**config.mk**
```make
export PLATFORM = asap7
export DESIGN_NAME = ringosc_freq_meter
export DESIGN_NICKNAME = d
export VERILOG_FILES = /design/src/rtl/ringosc_freq_meter.sv
export SDC_FILE = /design/constraint.sdc
export NUM_CORES = 1
export LEC_CHECK = 0
export BUFFER_PORTS_ARGS = -buffer_cell BUFx2_ASAP7_75t_R
export CELL_PAD_IN_SITES_DETAIL_PLACEMENT = 0
export CELL_PAD_IN_SITES_GLOBAL_PLACEMENT = 2
export CORE_MARGIN = 1
export CORE_UTILIZATION = 37
export CORNER = TC
export DETAILED_ROUTE_END_ITERATION = 6
export PLACE_DENSITY_LB_ADDON = 0.1
export SYNTH_ARGS = -nofsm -noshare
export SYNTH_HDL_FRONTEND = slang
export SYNTH_SLANG_ARGS = --single-unit
```
**constraint.sdc**
```tcl
# times in ps, capacitances in fF
create_clock -name clk -period 330 [get_ports clk]
set_clock_uncertainty 15 [all_clocks]
set_input_delay 66 -clock clk [delete_from_list [all_inputs] [get_ports clk]]
set_output_delay 66 -clock clk [all_outputs]
set_load 0.5 [all_outputs]
```
**src/rtl/ringosc_freq_meter.sv**
```systemverilog
// ============================================================================
//  Module   : ringosc_freq_meter
//  Brief    : Gated rising-edge counter for one selected ring-oscillator tap.
//  Revision : 1.0
// ============================================================================
`default_nettype none

module ringosc_freq_meter #(
   parameter int NUM_TAPS    = 14,
   parameter int COUNT_WIDTH = 24,
   parameter int SYNC_STAGES = 2,
   parameter int MAX_LOG2    = 20
) (
   input  logic                   clk,
   input  logic                   rst_n,
   input  logic [NUM_TAPS-1:0]    tap_in,
   input  logic [3:0]             tap_sel,
   input  logic [4:0]             gate_log2,
   input  logic                   start,
   output logic                   busy,
   output logic                   done,
   output logic [COUNT_WIDTH-1:0] count,
   output logic                   overflow,
   input  logic [1:0]             byte_sel,
   output logic [7:0]             byte_out
);

   localparam int c_GW = MAX_LOG2 + 1;

   localparam logic [1:0] c_IDLE    = 2'd0;
   localparam logic [1:0] c_SETTLE  = 2'd1;
   localparam logic [1:0] c_GATE    = 2'd2;
   localparam logic [1:0] c_PUBLISH = 2'd3;

   logic [1:0]             r_state;
   logic [3:0]             r_sel;
   logic [c_GW-1:0]        r_gate_cnt;
   logic [c_GW-1:0]        r_gate_last;
   logic [SYNC_STAGES-1:0] r_sync;
   logic                   r_prev;
   logic [COUNT_WIDTH-1:0] r_edge;
   logic                   r_ovf_int;
   logic [COUNT_WIDTH-1:0] r_count;
   logic                   r_overflow;

   logic                   w_tap;
   logic                   w_rise;
   logic                   w_edge_full;
   logic [4:0]             w_g;
   logic [COUNT_WIDTH-1:0] w_edge_next;
   logic                   w_ovf_next;
   logic [31:0]            w_count_ext;

   // Out-of-range selects fall through to the constant 0 default.
   always_comb begin
      w_tap = 1'b0;
      for (int i = 0; i < NUM_TAPS; i++) begin
         if (r_sel == 4'(i)) begin
            w_tap = tap_in[i];
         end
      end
   end

   assign w_g         = (32'(gate_log2) > 32'(MAX_LOG2)) ? 5'(MAX_LOG2) : gate_log2;
   assign w_rise      = r_sync[SYNC_STAGES-1] & ~r_prev;
   assign w_edge_full = &r_edge;
   assign w_edge_next = (w_rise && !w_edge_full) ? r_edge + 1'b1 : r_edge;
   assign w_ovf_next  = r_ovf_int | (w_rise & w_edge_full);

   always_ff @(posedge clk or negedge rst_n) begin
      if (!rst_n) begin
         r_state     <= c_IDLE;
         r_sel       <= 4'd0;
         r_gate_cnt  <= '0;
         r_gate_last <= '0;
         r_sync      <= '0;
         r_prev      <= 1'b0;
         r_edge      <= '0;
         r_ovf_int   <= 1'b0;
         r_count     <= '0;
         r_overflow  <= 1'b0;
      end else begin
         r_sync <= {r_sync[SYNC_STAGES-2:0], w_tap};
         r_prev <= r_sync[SYNC_STAGES-1];
         case (r_state)
            c_IDLE: begin
               if (start) begin
                  r_sel       <= tap_sel;
                  r_gate_last <= (c_GW'(1) << w_g) - c_GW'(1);
                  r_gate_cnt  <= '0;
                  r_edge      <= '0;
                  r_ovf_int   <= 1'b0;
                  r_state     <= c_SETTLE;
               end
            end
            // SYNC_STAGES+1 cycles: flush the chain plus the previous-value flop.
            c_SETTLE: begin
               if (r_gate_cnt == c_GW'(SYNC_STAGES)) begin
                  r_gate_cnt <= '0;
                  r_state    <= c_GATE;
               end else begin
                  r_gate_cnt <= r_gate_cnt + 1'b1;
               end
            end
            // Result is loaded on the last gate edge so count is valid alongside done.
            c_GATE: begin
               r_edge    <= w_edge_next;
               r_ovf_int <= w_ovf_next;
               if (r_gate_cnt == r_gate_last) begin
                  r_count    <= w_edge_next;
                  r_overflow <= w_ovf_next;
                  r_state    <= c_PUBLISH;
               end else begin
                  r_gate_cnt <= r_gate_cnt + 1'b1;
               end
            end
            c_PUBLISH: begin
               r_state <= c_IDLE;
            end
            default: begin
               r_state <= c_IDLE;
            end
         endcase
      end
   end

   assign busy        = (r_state == c_SETTLE) || (r_state == c_GATE);
   assign done        = (r_state == c_PUBLISH);
   assign count       = r_count;
   assign overflow    = r_overflow;
   assign w_count_ext = 32'(r_count);
   assign byte_out    = w_count_ext[{byte_sel, 3'b000} +: 8];

endmodule

`default_nettype wire

```
Word level (Yosys, flattened, before mapping)
Index checks and enable logic that the tools add are counted.
Word-level totals
  word-level logic and storage cells: 83
  ROM bits: 0
  memories: 0
  memory bits (writable): 0
  bits in registers: 101
  bits in latches: 0
  output and inout bits: 35
  input port bits: 28
Cells by class
  muxes and demuxes: 28
  div/mod/pow operators: 0
  reduce and logical (&&, ||, !) cells: 13
  bitwise operators: 4
  eq/ne operators: 22
  shifts and indexed selects: 2
  $add $sub $neg: 3
  order comparisons: 1
  $mul: 0
Operator list (number)
  21-bit 2-to-1 mux: 3
  21-bit one-hot mux with 3 select lines: 1
  24-bit 2-to-1 mux: 2
  24-bit one-hot mux with 2 select lines: 1
  32-bit by 6-bit variable part select with 8-bit output: 1
  24-bit by 1-bit adder with 24-bit output (second input constant): 1
  4-bit equality test (second input constant): 6
  24-bit AND reduction: 1
  21-bit by 1-bit adder with 21-bit output (second input constant): 1
  21-bit by 2-bit equality test with 1-bit output (second input constant): 1
  21-bit equality test: 1
  1-bit by 5-bit left shift with 21-bit output (first input constant): 1
  21-bit by 2-bit subtractor with 21-bit output (second input constant): 1
  4-bit by 3-bit equality test with 1-bit output (second input constant): 4
  1-bit 2-to-1 mux: 15
  4-bit by 2-bit equality test with 1-bit output (second input constant): 2
  2-bit != test (second input constant): 4
  2-bit one-hot mux with 4 select lines: 1
  2-bit 2-to-1 mux: 3
  2-bit AND reduction: 3
  3-bit AND reduction: 2
  5-bit > comparator (second input constant): 1
  5-bit 2-to-1 mux: 1
  2-bit equality test (second input constant): 2
  other kinds (13): 14

Logic depth before layout (Yosys ltp)
Gate-level depths: netlist of run 1.
  depth after elaboration: 15
  gate-level depth with buffers: 8
  gate-level depth less buffers: 6

Least setup slack after synthesis of run 1
No wires, ideal clock.
  kind: flip-flop to flip-flop
  start: reg r_edge[12]
  end: reg r_count[17], in the netlist count[17]
  setup slack: -48.5 ps
  arrival time: 344.7 ps
  buffers on the path: 1
  clock period less this slack: 378.5 ps
  required time: 296.2 ps
  cell stages (with the launch flop): 8
  setup time: 18.8 ps
  cells stage by stage: DFFASRHQNx1 > OR4x1 > OR4x2 > OR3x1 > BUFx6f > OR3x2 > XOR2x2 > AO21x2
Between the ends
  cells in the longest elaborated chain, start to end: 4
  elaborated cells between the ends (all ways): 5
  those cells by class: add/sub (1); mux (1); reduce/logical (3)
Ends and longest elaborated chain
  start, declared: RTL line 41  | logic [COUNT_WIDTH-1:0] r_edge;
  start signal, assigned: RTL line 107  | r_edge <= w_edge_next;
  parallel branches: the longest is 3 deep, another holds 24-bit by 1-bit adder with 24-bit output
  24-bit 2-to-1 mux *: RTL line 67  | assign w_edge_next = (w_rise && !w_edge_full) ? r_edge + 1'b1 : r_edge;
  end signal, assigned: RTL line 110  | r_count <= w_edge_next;
  end, declared: RTL line 43  | logic [COUNT_WIDTH-1:0] r_count;
Every way passes the cells marked *.
A chain may end at the register's enable or synchronous reset.

Worst setup path after layout of run 1
  start: reg r_gate_cnt[11]
  end: reg r_gate_cnt[16]
Between the ends
  cells in the longest elaborated chain, start to end: 3
  elaborated cells between the ends (all ways): 8
  those cells by class: add/sub (1); eq/ne (3); mux (3); reduce/logical (1)
Ends and longest elaborated chain
  start, declared: RTL line 37  | logic [c_GW-1:0] r_gate_cnt;
  start signal, assigned: RTL line 102  | r_gate_cnt <= r_gate_cnt + 1'b1;
  start signal, assigned: RTL line 114  | r_gate_cnt <= r_gate_cnt + 1'b1;
  21-bit by 1-bit adder with 21-bit output, or another cell as far along: RTL line 102, 114
  21-bit 2-to-1 mux, or another cell as far along: RTL line 109  | if (r_gate_cnt == r_gate_last) begin
  21-bit one-hot mux with 3 select lines or 3-bit AND reduction (tied branches)
Several ways; a longest one is shown, not always the timed one. The select of a mux whose other input is x is not followed.

==> results of run 1 <==
sequential cells by signal, summed over array words and instances, names as in the netlist:
name         cells
r_gate_cnt      21
r_edge          24
r_gate_last     20
r_state          2
r_sync           2
count           24
overflow         1
r_prev           1
r_ovf_int        1
r_sel            4
stage by stage:
step / setup TNS, ps / hold slack, ps / setup slack [ps] / utilization, %
2_1_floorplan: -633 / 29.8 / -47.8 / -
3_3_place_gp: -658 / 35.3 / -26.1 / 45.4
3_5_place_dp: -672 / 33.9 / -22.5 / 45.4
4_1_cts: -507 / 3.15 / -15.8 / 47.7
5_1_grt: -699 / 3.49 / -22.1 / 48.5
6_report: -491 / 4.27 / -19.8 / 48.5
cells by family after synthesis:
group / Yosys count / synth area share, %
buffers and inverters: 124 / 7.30
other: 1 / 0.0471
AO/OA/AOI/OAI: 201 / 24.5
AND/OR/NAND/NOR: 217 / 21.8
flip-flops: 100 / 40.8
XOR/XNOR: 32 / 5.55
placed cells by master, fill, tap and decap left out, types with 21 or more instances in the layout:
cell         Yosys  routed
BUFx3            3     106
DFFASRHQNx1    100     100
TIEHIx1          1     100
INVx1           84      81
AO21x1          67      67
BUFx2           35      62
OA21x2          31      31
OR3x1           31      30
AND2x2          29      28
AND3x1          31      28
NAND2x1         30      27
OAI21x1         25      25
OAI22x1         22      22
XNOR2x2         22      22
BUFx6f           2      21
per-layer routing:
layer  global-route usage (%)  share of wire, %  up-vias
M1                          -                 -     2776
M2                       23.8                45     4277
M6                          0                 0        0
M3                       16.1                45      376
M7                          0                 0        -
M5                       1.64               1.8        0
M4                       2.51               8.5       49
timing repair:
action | 4_1_cts | 5_1_grt
pin swaps | 24 | 25
gates resized for setup | 35 | 18
gates cloned | 6 | 0
setup endpoints to repair | 56 | 57
hold buffers | 1 | 0
setup buffers | 13 | 12
hold endpoints to repair | 30 | 0
cell type report:
cell class                      count  area [µm²]  area share (%)
Tap cell                          116        3.38            2.82
Sequential cell                   100        37.9            31.6
Multi-Input combinational cell    451        50.0            41.7
Inverter                           84        3.75            3.13
Tie cell                          100        4.37            3.65
Clock buffer                       12        1.47            1.23
Clock inverter                      4       0.554           0.462
Timing Repair Buffer              196        18.4            15.4
path summary, 6_finish.rpt:
kind	end	slack [ps]	cells after the start
min	count[18]	4	2
max	r_gate_cnt[16]	-20	8
max in group asynchronous	r_gate_cnt[16]	194	3
min in group clk	r_gate_last[2]	7	3
min reg2reg	r_sync[1]	32	1
max reg2reg	r_gate_cnt[16]	-20	8
where the power goes:
group	switching (mW)	leakage, nW	internal [mW]
registers	0.0498	15.4	0.323
clock network	0.127	2.26	0.0885
logic	0.351	90.8	0.350
==> reports/metrics.cfg, run 1 <==
[status]
outcome=finished with violations
failed_checks=setup timing

[yosys]
yosysMostFrequentCell=DFFASRHQNx1
synth_top_area_share_pct=40.8
synth_warnings=1
synth_cell_type_count=37
ys_ff_latch=100
async_flop_share_pct=100
synth_area_um2=92.9
yosys.area.top_type=DFFASRHQNx1
synth_seq_area_share_pct=40.8
avgSynthCellArea_um2=0.138
yosys-top-cells-area=DFFASRHQNx1, AO21x1, INVx1
synth_cells=675
synth_ff_type=DFFASRHQNx1
synth_common_cells=DFFASRHQNx1, INVx1, AO21x1

[placed_design]
gpl.final_weighted_congestion=0.571
io_buffers=62
placed_area_um2=112
dp_hpwl_mm=1.77
place_inst=1016

[sta]
slew_headroom_pct=62.0
finalCritPeriodShare_pct=106
hold_violations=0
setup_viol=48
worst_slack_ps=-19.8
slew_viol_final=0
rsz0062_at_grt=true
tightest_slew_ps=121
finalCriticalPeriod_ps=350
max_freq_mhz=2860

[power]
finalPower_mw=1.29
p_leak_nw=108
peakVddDrop_v=0.00536
cellPowerDensity_mw_per_mm2=10800

[final_layout]
fillers=1359
area_delta_synth_final_pct=28.9
final_nets=970
finalNonFillerCells=1063
diodes=0
drive_above_1_share_pct=39.5
postLayoutCellArea_um2=120

[routing]
route.m3.wl_mm=1.07
drc=0
dr.pass1.iters=3
via_count=7478
viasPerCell=7.03
routedWlPerCell_um=2.24
m2Wirelength_mm=1.06
drt-total-wl_mm=2.38
route.m4.wl_um=203
drt-initial-drc-count=146
ant_nets=0

[floorplanning]
start_util_pct=37.6
die-area_um2=319
io_pins=63
core_area_um2=247
dieHeight_um=17.8
row_count=58
fp.dieW_um=17.8

[clock_network]
cts-buffers-inserted=9
root_buffer=BUFx4
clock_sinks=100
worst_setup_hold_path_clk_slew_ps=30
cts_tree=done
clock_latency_ps=68
htreeDepth=3
clk_path_buf_depth=2

[critical_path]
critPathLaunch=r_gate_cnt[11]
path_class=flop to flop
crit_buf_inv=2
end_kind=flop
critPathRequiredTime_ps=366
timing.rr.start=r_gate_cnt[11]
cp_max_fo=6
crit_slowest_cell=DFFASRHQNx1
critical_path.top_delay_family=simple AND/OR/NAND/NOR gates
slowest_delay_ps=75
critPathLaunchType=flop
critPathArrivalTime_ps=385
crit_path_cell_trace=XOR2x2 > AO221x1 > OR3x1 > OR4x2 > BUFx6f > BUFx12f > AOI21x1 > OA21x2

[global_route]
grt_max_degree=44
grt_pass1_wl_mm=3.62
grt_pass1_vias=6699
gr-total-overflow=0
grt.total_usage_pct=8.93

[min_path]
hold_class=input pin to async pin

[job]
cap_violations=0

(Power assumes the default switching activity.)
==> run 2: changes to the inputs <==
Settings changed: CORE_UTILIZATION 37 to 41, SETUP_SLACK_MARGIN from default to 40.0.
Clock period 330 ps to 410 ps, I/O delays scaled along.
==> reports/metrics.cfg, run 2 (same netlist as run 1, synthesis figures left out) <==
[status]
outcome=complete, no violations

[power]
finalPower_mw=0.951
p_leak_nw=87.9
cellPowerDensity_mw_per_mm2=8650
peakVddDrop_v=0.00315

[critical_path]
reg2reg_depth=8
critical_path.top_delay_family=simple AND/OR/NAND/NOR gates
critPathArrivalTime_ps=403
path_class=flop to flop
r2r_setup_slack_ps=45
rr_endpoint=count[10]
crit_path_cell_trace=BUFx3 > XNOR2x2 > AND4x1 > AND5x1 > AND4x2 > BUFx3 > AND3x1 > AO21x1
cp_max_fo=5
critPathRequiredTime_ps=448
timing.rr.start=r_gate_cnt[19]
path_common_cell=BUFx3
end_kind=flop
critPathLaunchType=flop
slowest_delay_ps=75
crit_buf_inv=2
crit_slowest_cell=DFFASRHQNx1

[clock_network]
root_buffer=BUFx4
cts-hold-fix-buffers=0
worst_setup_hold_path_clk_slew_ps=32
cts-buffers-inserted=9
clock_sinks=100
clock_latency_ps=69
cts_tree=done
clk_path_buf_depth=2
htreeDepth=3

[sta]
setup_viol=0
finalSetupTns_ps=0
hold_violations=0
whs_ps=2.62
rsz0062_at_grt=false
max_freq_mhz=2740
slew_viol_final=0
slew_headroom_pct=52.3
finalCriticalPeriod_ps=365
tightest_slew_ps=153
finalCritPeriodShare_pct=89.1

[global_route]
grt_max_degree=68
grt_pass1_vias=6195
grt.total_usage_pct=9.24
grt_pass1_wl_mm=3.36
gr-total-overflow=0

[floorplanning]
start_util_pct=41.7
fp.dieW_um=17.1
die-area_um2=291
core_area_um2=223
row_count=55
io_pins=63
dieHeight_um=17.1

[routing]
route.m3.wl_um=975
drt-total-wl_mm=2.21
route.m4.wl_um=179
routedWlPerCell_um=2.25
via_count=7111
drc=0
drt-initial-drc-count=129
ant_nets=0
viasPerCell=7.24
dr.pass1.iters=3
m2Wirelength_mm=1.02

[final_layout]
final_util_pct=49.3
drive_above_1_share_pct=31.9
finalNonFillerCells=982
final_cell_mix=DFFASRHQNx1, TIEHIx1, INVx1, AO21x1, BUFx2
fillers=1260
final_nets=895
diodes=0
area_delta_synth_final_pct=18.3

[min_path]
hold_class=input pin to async pin

[placed_design]
dp_hpwl_mm=1.64
gpl.final_weighted_congestion=0.585
place_inst=938
io_buffers=62

[job]
cap_violations=0

-- run 2: where the power goes --
part | switching (mW) | internal, mW
clock network | 0.109 | 0.0605
logic | 0.258 | 0.221
registers | 0.0433 | 0.260
total | 0.410 | 0.541
-- run 2: per-stage QoR --
step                      worst slack [ps]  instance area [µm²]
after floorplan                       32.0                 97.2
after CTS                             40.1                  108
after global routing                  40.6                  110
after global placement                20.8                  105
final                                 44.5                  110
after detailed placement              15.4                  105
-- run 2: worst register-to-register path, stage by stage, from the launching register on --
cell and delay (ps):
DFFASRHQNx1 75, BUFx3 32, XNOR2x2 32, AND4x1 30, AND5x1 42, AND4x2 46, BUFx3 26, AND3x1 33
AO21x1 20
-- run 2: routing by layer --
layer	vias to the layer above	global-route usage (%)	share of wire (%)
M4	33	1.97	8.1
M1	2625	-	-
M2	4078	25.7	46
M7	-	0	0
M3	375	16.1	44
M6	0	0	0
M5	0	1.89	1.7
-- run 2: final cells by class --
| type | count | area, µm² | share of cell area [%] |
|---|---|---|---|
| Clock buffer | 11 | 1.20 | 1.09 |
| Sequential cell | 100 | 37.9 | 34.5 |
| Tie cell | 100 | 4.37 | 3.98 |
| Multi-Input combinational cell | 450 | 48.5 | 44.1 |
| Clock inverter | 5 | 0.744 | 0.676 |
| Timing Repair Buffer | 122 | 10.3 | 9.40 |
| Inverter | 84 | 3.69 | 3.36 |
| Tap cell | 110 | 3.21 | 2.92 |
-- run 2: how the worst max path moves through the flow --
| stage | from | end | slack (ps) | cells after the start |
|---|---|---|---|---|
| after floorplan | r_edge[12] | count[17] | 32 | 7 |
| after global placement | r_gate_cnt[16] | count[6] | 21 | 7 |
| after detailed placement | r_gate_cnt[16] | r_gate_cnt[17] | 15 | 7 |
| after CTS | r_gate_last[5] | r_gate_cnt[17] | 40 | 7 |
| after global routing | r_edge[8] | r_edge[22] | 41 | 6 |
| final | r_gate_cnt[19] | count[10] | 45 | 8 |
-- run 2: repair_timing --
action | in CTS | in global routing
hold endpoints to repair | 0 | 0
endpoints found under the setup margin | 37 | 35
pin swaps | 2 | 6
resized for setup | 3 | 6
gates cloned | 0 | 1
setup buffers | 15 | 12
==> run 3: changes to the inputs <==
Settings changed: CTS_BUF_LIST from default to BUFx2_ASAP7_75t_R BUFx4_ASAP7_75t_R BUFx8_ASAP7_75t_R.
==> reports/metrics.cfg, run 3 (same netlist as run 1, synthesis figures left out) <==
[critical_path]
path_common_cell=BUFx3
slowest_delay_ps=75
rr_endpoint=count[10]
crit_slowest_cell=DFFASRHQNx1
cp_max_fo=5
critPathLaunchType=flop
path_class=flop to flop
critPathRequiredTime_ps=448
crit_path_cell_trace=BUFx3 > XNOR2x2 > AND4x1 > AND5x1 > AND4x2 > BUFx3 > AND3x1 > AO21x1
critical_path.top_delay_family=simple AND/OR/NAND/NOR gates
end_kind=flop
critPathArrivalTime_ps=403
reg2reg_depth=8
r2r_setup_slack_ps=44
crit_buf_inv=2
timing.rr.start=r_gate_cnt[19]

[min_path]
hold_class=input pin to async pin

[sta]
finalCriticalPeriod_ps=366
finalCritPeriodShare_pct=89.2
hold_violations=0
rsz0062_at_grt=false
slew_headroom_pct=57.2
finalSetupTns_ps=0
tightest_slew_ps=137
max_freq_mhz=2740
whs_ps=2.48
slew_viol_final=0
setup_viol=0

[final_layout]
fillers=1256
final_nets=895
multi_input_area_um2=48.5
final_cell_mix=DFFASRHQNx1, TIEHIx1, INVx1, AO21x1, BUFx2
final_util_pct=49.2
seq_area_um2=37.9
area_delta_synth_final_pct=18.1
postLayoutCellArea_um2=110
diodes=0
drive_above_1_share_pct=31.9

[clock_network]
cts-hold-fix-buffers=0
cts-buffers-inserted=9
htreeDepth=3
worst_setup_hold_path_clk_slew_ps=32
root_buffer=BUFx4
clk_path_buf_depth=2
clock_sinks=100
clock_latency_ps=69
cts_tree=done

[global_route]
grt.total_usage_pct=9.25
grt_pass1_wl_mm=3.36
grt_pass1_vias=6197
gr-total-overflow=0
grt_max_degree=68

[job]
cap_violations=0

[floorplanning]
start_util_pct=41.7
die-area_um2=291
io_pins=63
row_count=55
fp.dieW_um=17.1
dieHeight_um=17.1
core_area_um2=223

[routing]
via_count=7137
drt-total-wl_mm=2.21
viasPerCell=7.27
dr.pass1.iters=4
m2Wirelength_mm=1.02
route.m3.wl_um=972
drt-initial-drc-count=136
drc=0
route.m4.wl_um=182
routedWlPerCell_um=2.25
ant_nets=0

[power]
p_leak_nw=87.6
p_int_mw=0.532
p_seq_share_pct=32.2
pwr-share-clk_pct=17.0
cellPowerDensity_mw_per_mm2=8580
swShare_pct=43.5
comb_power_share_pct=50.8
power.switching_mw=0.410
peakVddDrop_v=0.00295

[placed_design]
gpl.final_weighted_congestion=0.585
dp_hpwl_mm=1.64
placed_area_um2=105
io_buffers=62

[status]
outcome=complete, no violations

==> run 3: cell types whose count changed in the layout (fill, tap and decap cells not counted) <==
cell and delta:
BUFx10 -1, INVx2 +1
==> run 3: worst max path at each step <==
stage | to | depth (start not counted) | slack (ps) | start
3_5_place_dp | r_gate_cnt[17] | 7 | 15 | r_gate_cnt[16]
3_3_place_gp | count[6] | 7 | 21 | r_gate_cnt[16]
6_report | count[10] | 8 | 44 | r_gate_cnt[19]
2_1_floorplan | count[17] | 7 | 32 | r_edge[12]
4_1_cts | r_gate_cnt[17] | 7 | 40 | r_gate_last[5]
5_1_grt | r_edge[22] | 6 | 41 | r_edge[8]
==> run 3: stage by stage <==
stage                     total power, mW  instances  setup WS, ps
after floorplan                     0.704        774          32.0
after global placement              0.769        938          20.8
after detailed placement            0.772        938          15.4
after CTS                           0.939        969          40.1
after global routing                0.978        982          40.6
final                               0.942        982          44.4
==> run 3: cell type report <==
type                            count  share of cell area [%]
Timing Repair Buffer              122                    9.42
Multi-Input combinational cell    450                    44.1
Tie cell                          100                    3.98
Tap cell                          110                    2.92
Clock inverter                      6                   0.731
Sequential cell                   100                    34.5
Clock buffer                       10                   0.903
Inverter                           84                    3.36
==> run 3: per-layer routing <==
layer | GRT usage (%) | up-vias
M3 | 16.1 | 394
M5 | 1.89 | 2
M1 | - | 2625
M4 | 1.97 | 36
M7 | 0 | -
M6 | 0 | 0
M2 | 25.8 | 4080
==> run 3: power groups by stage <==
| stage | Combinational [mW] | Sequential (mW) | Clock (mW) |
|---|---|---|---|
| 6_report | 0.479 | 0.303 | 0.160 |
| 5_1_grt | 0.500 | 0.307 | 0.171 |
| 4_1_cts | 0.473 | 0.303 | 0.163 |
| 3_5_place_dp | 0.454 | 0.318 | 0 |
| 3_3_place_gp | 0.453 | 0.317 | 0 |
| 2_1_floorplan | 0.402 | 0.302 | 0 |
==> run 3: repair_timing <==
action	in CTS	in global routing
pin swaps	2	6
resized for setup	3	6
setup endpoints to repair	37	35
gates cloned	0	1
setup buffers	15	12
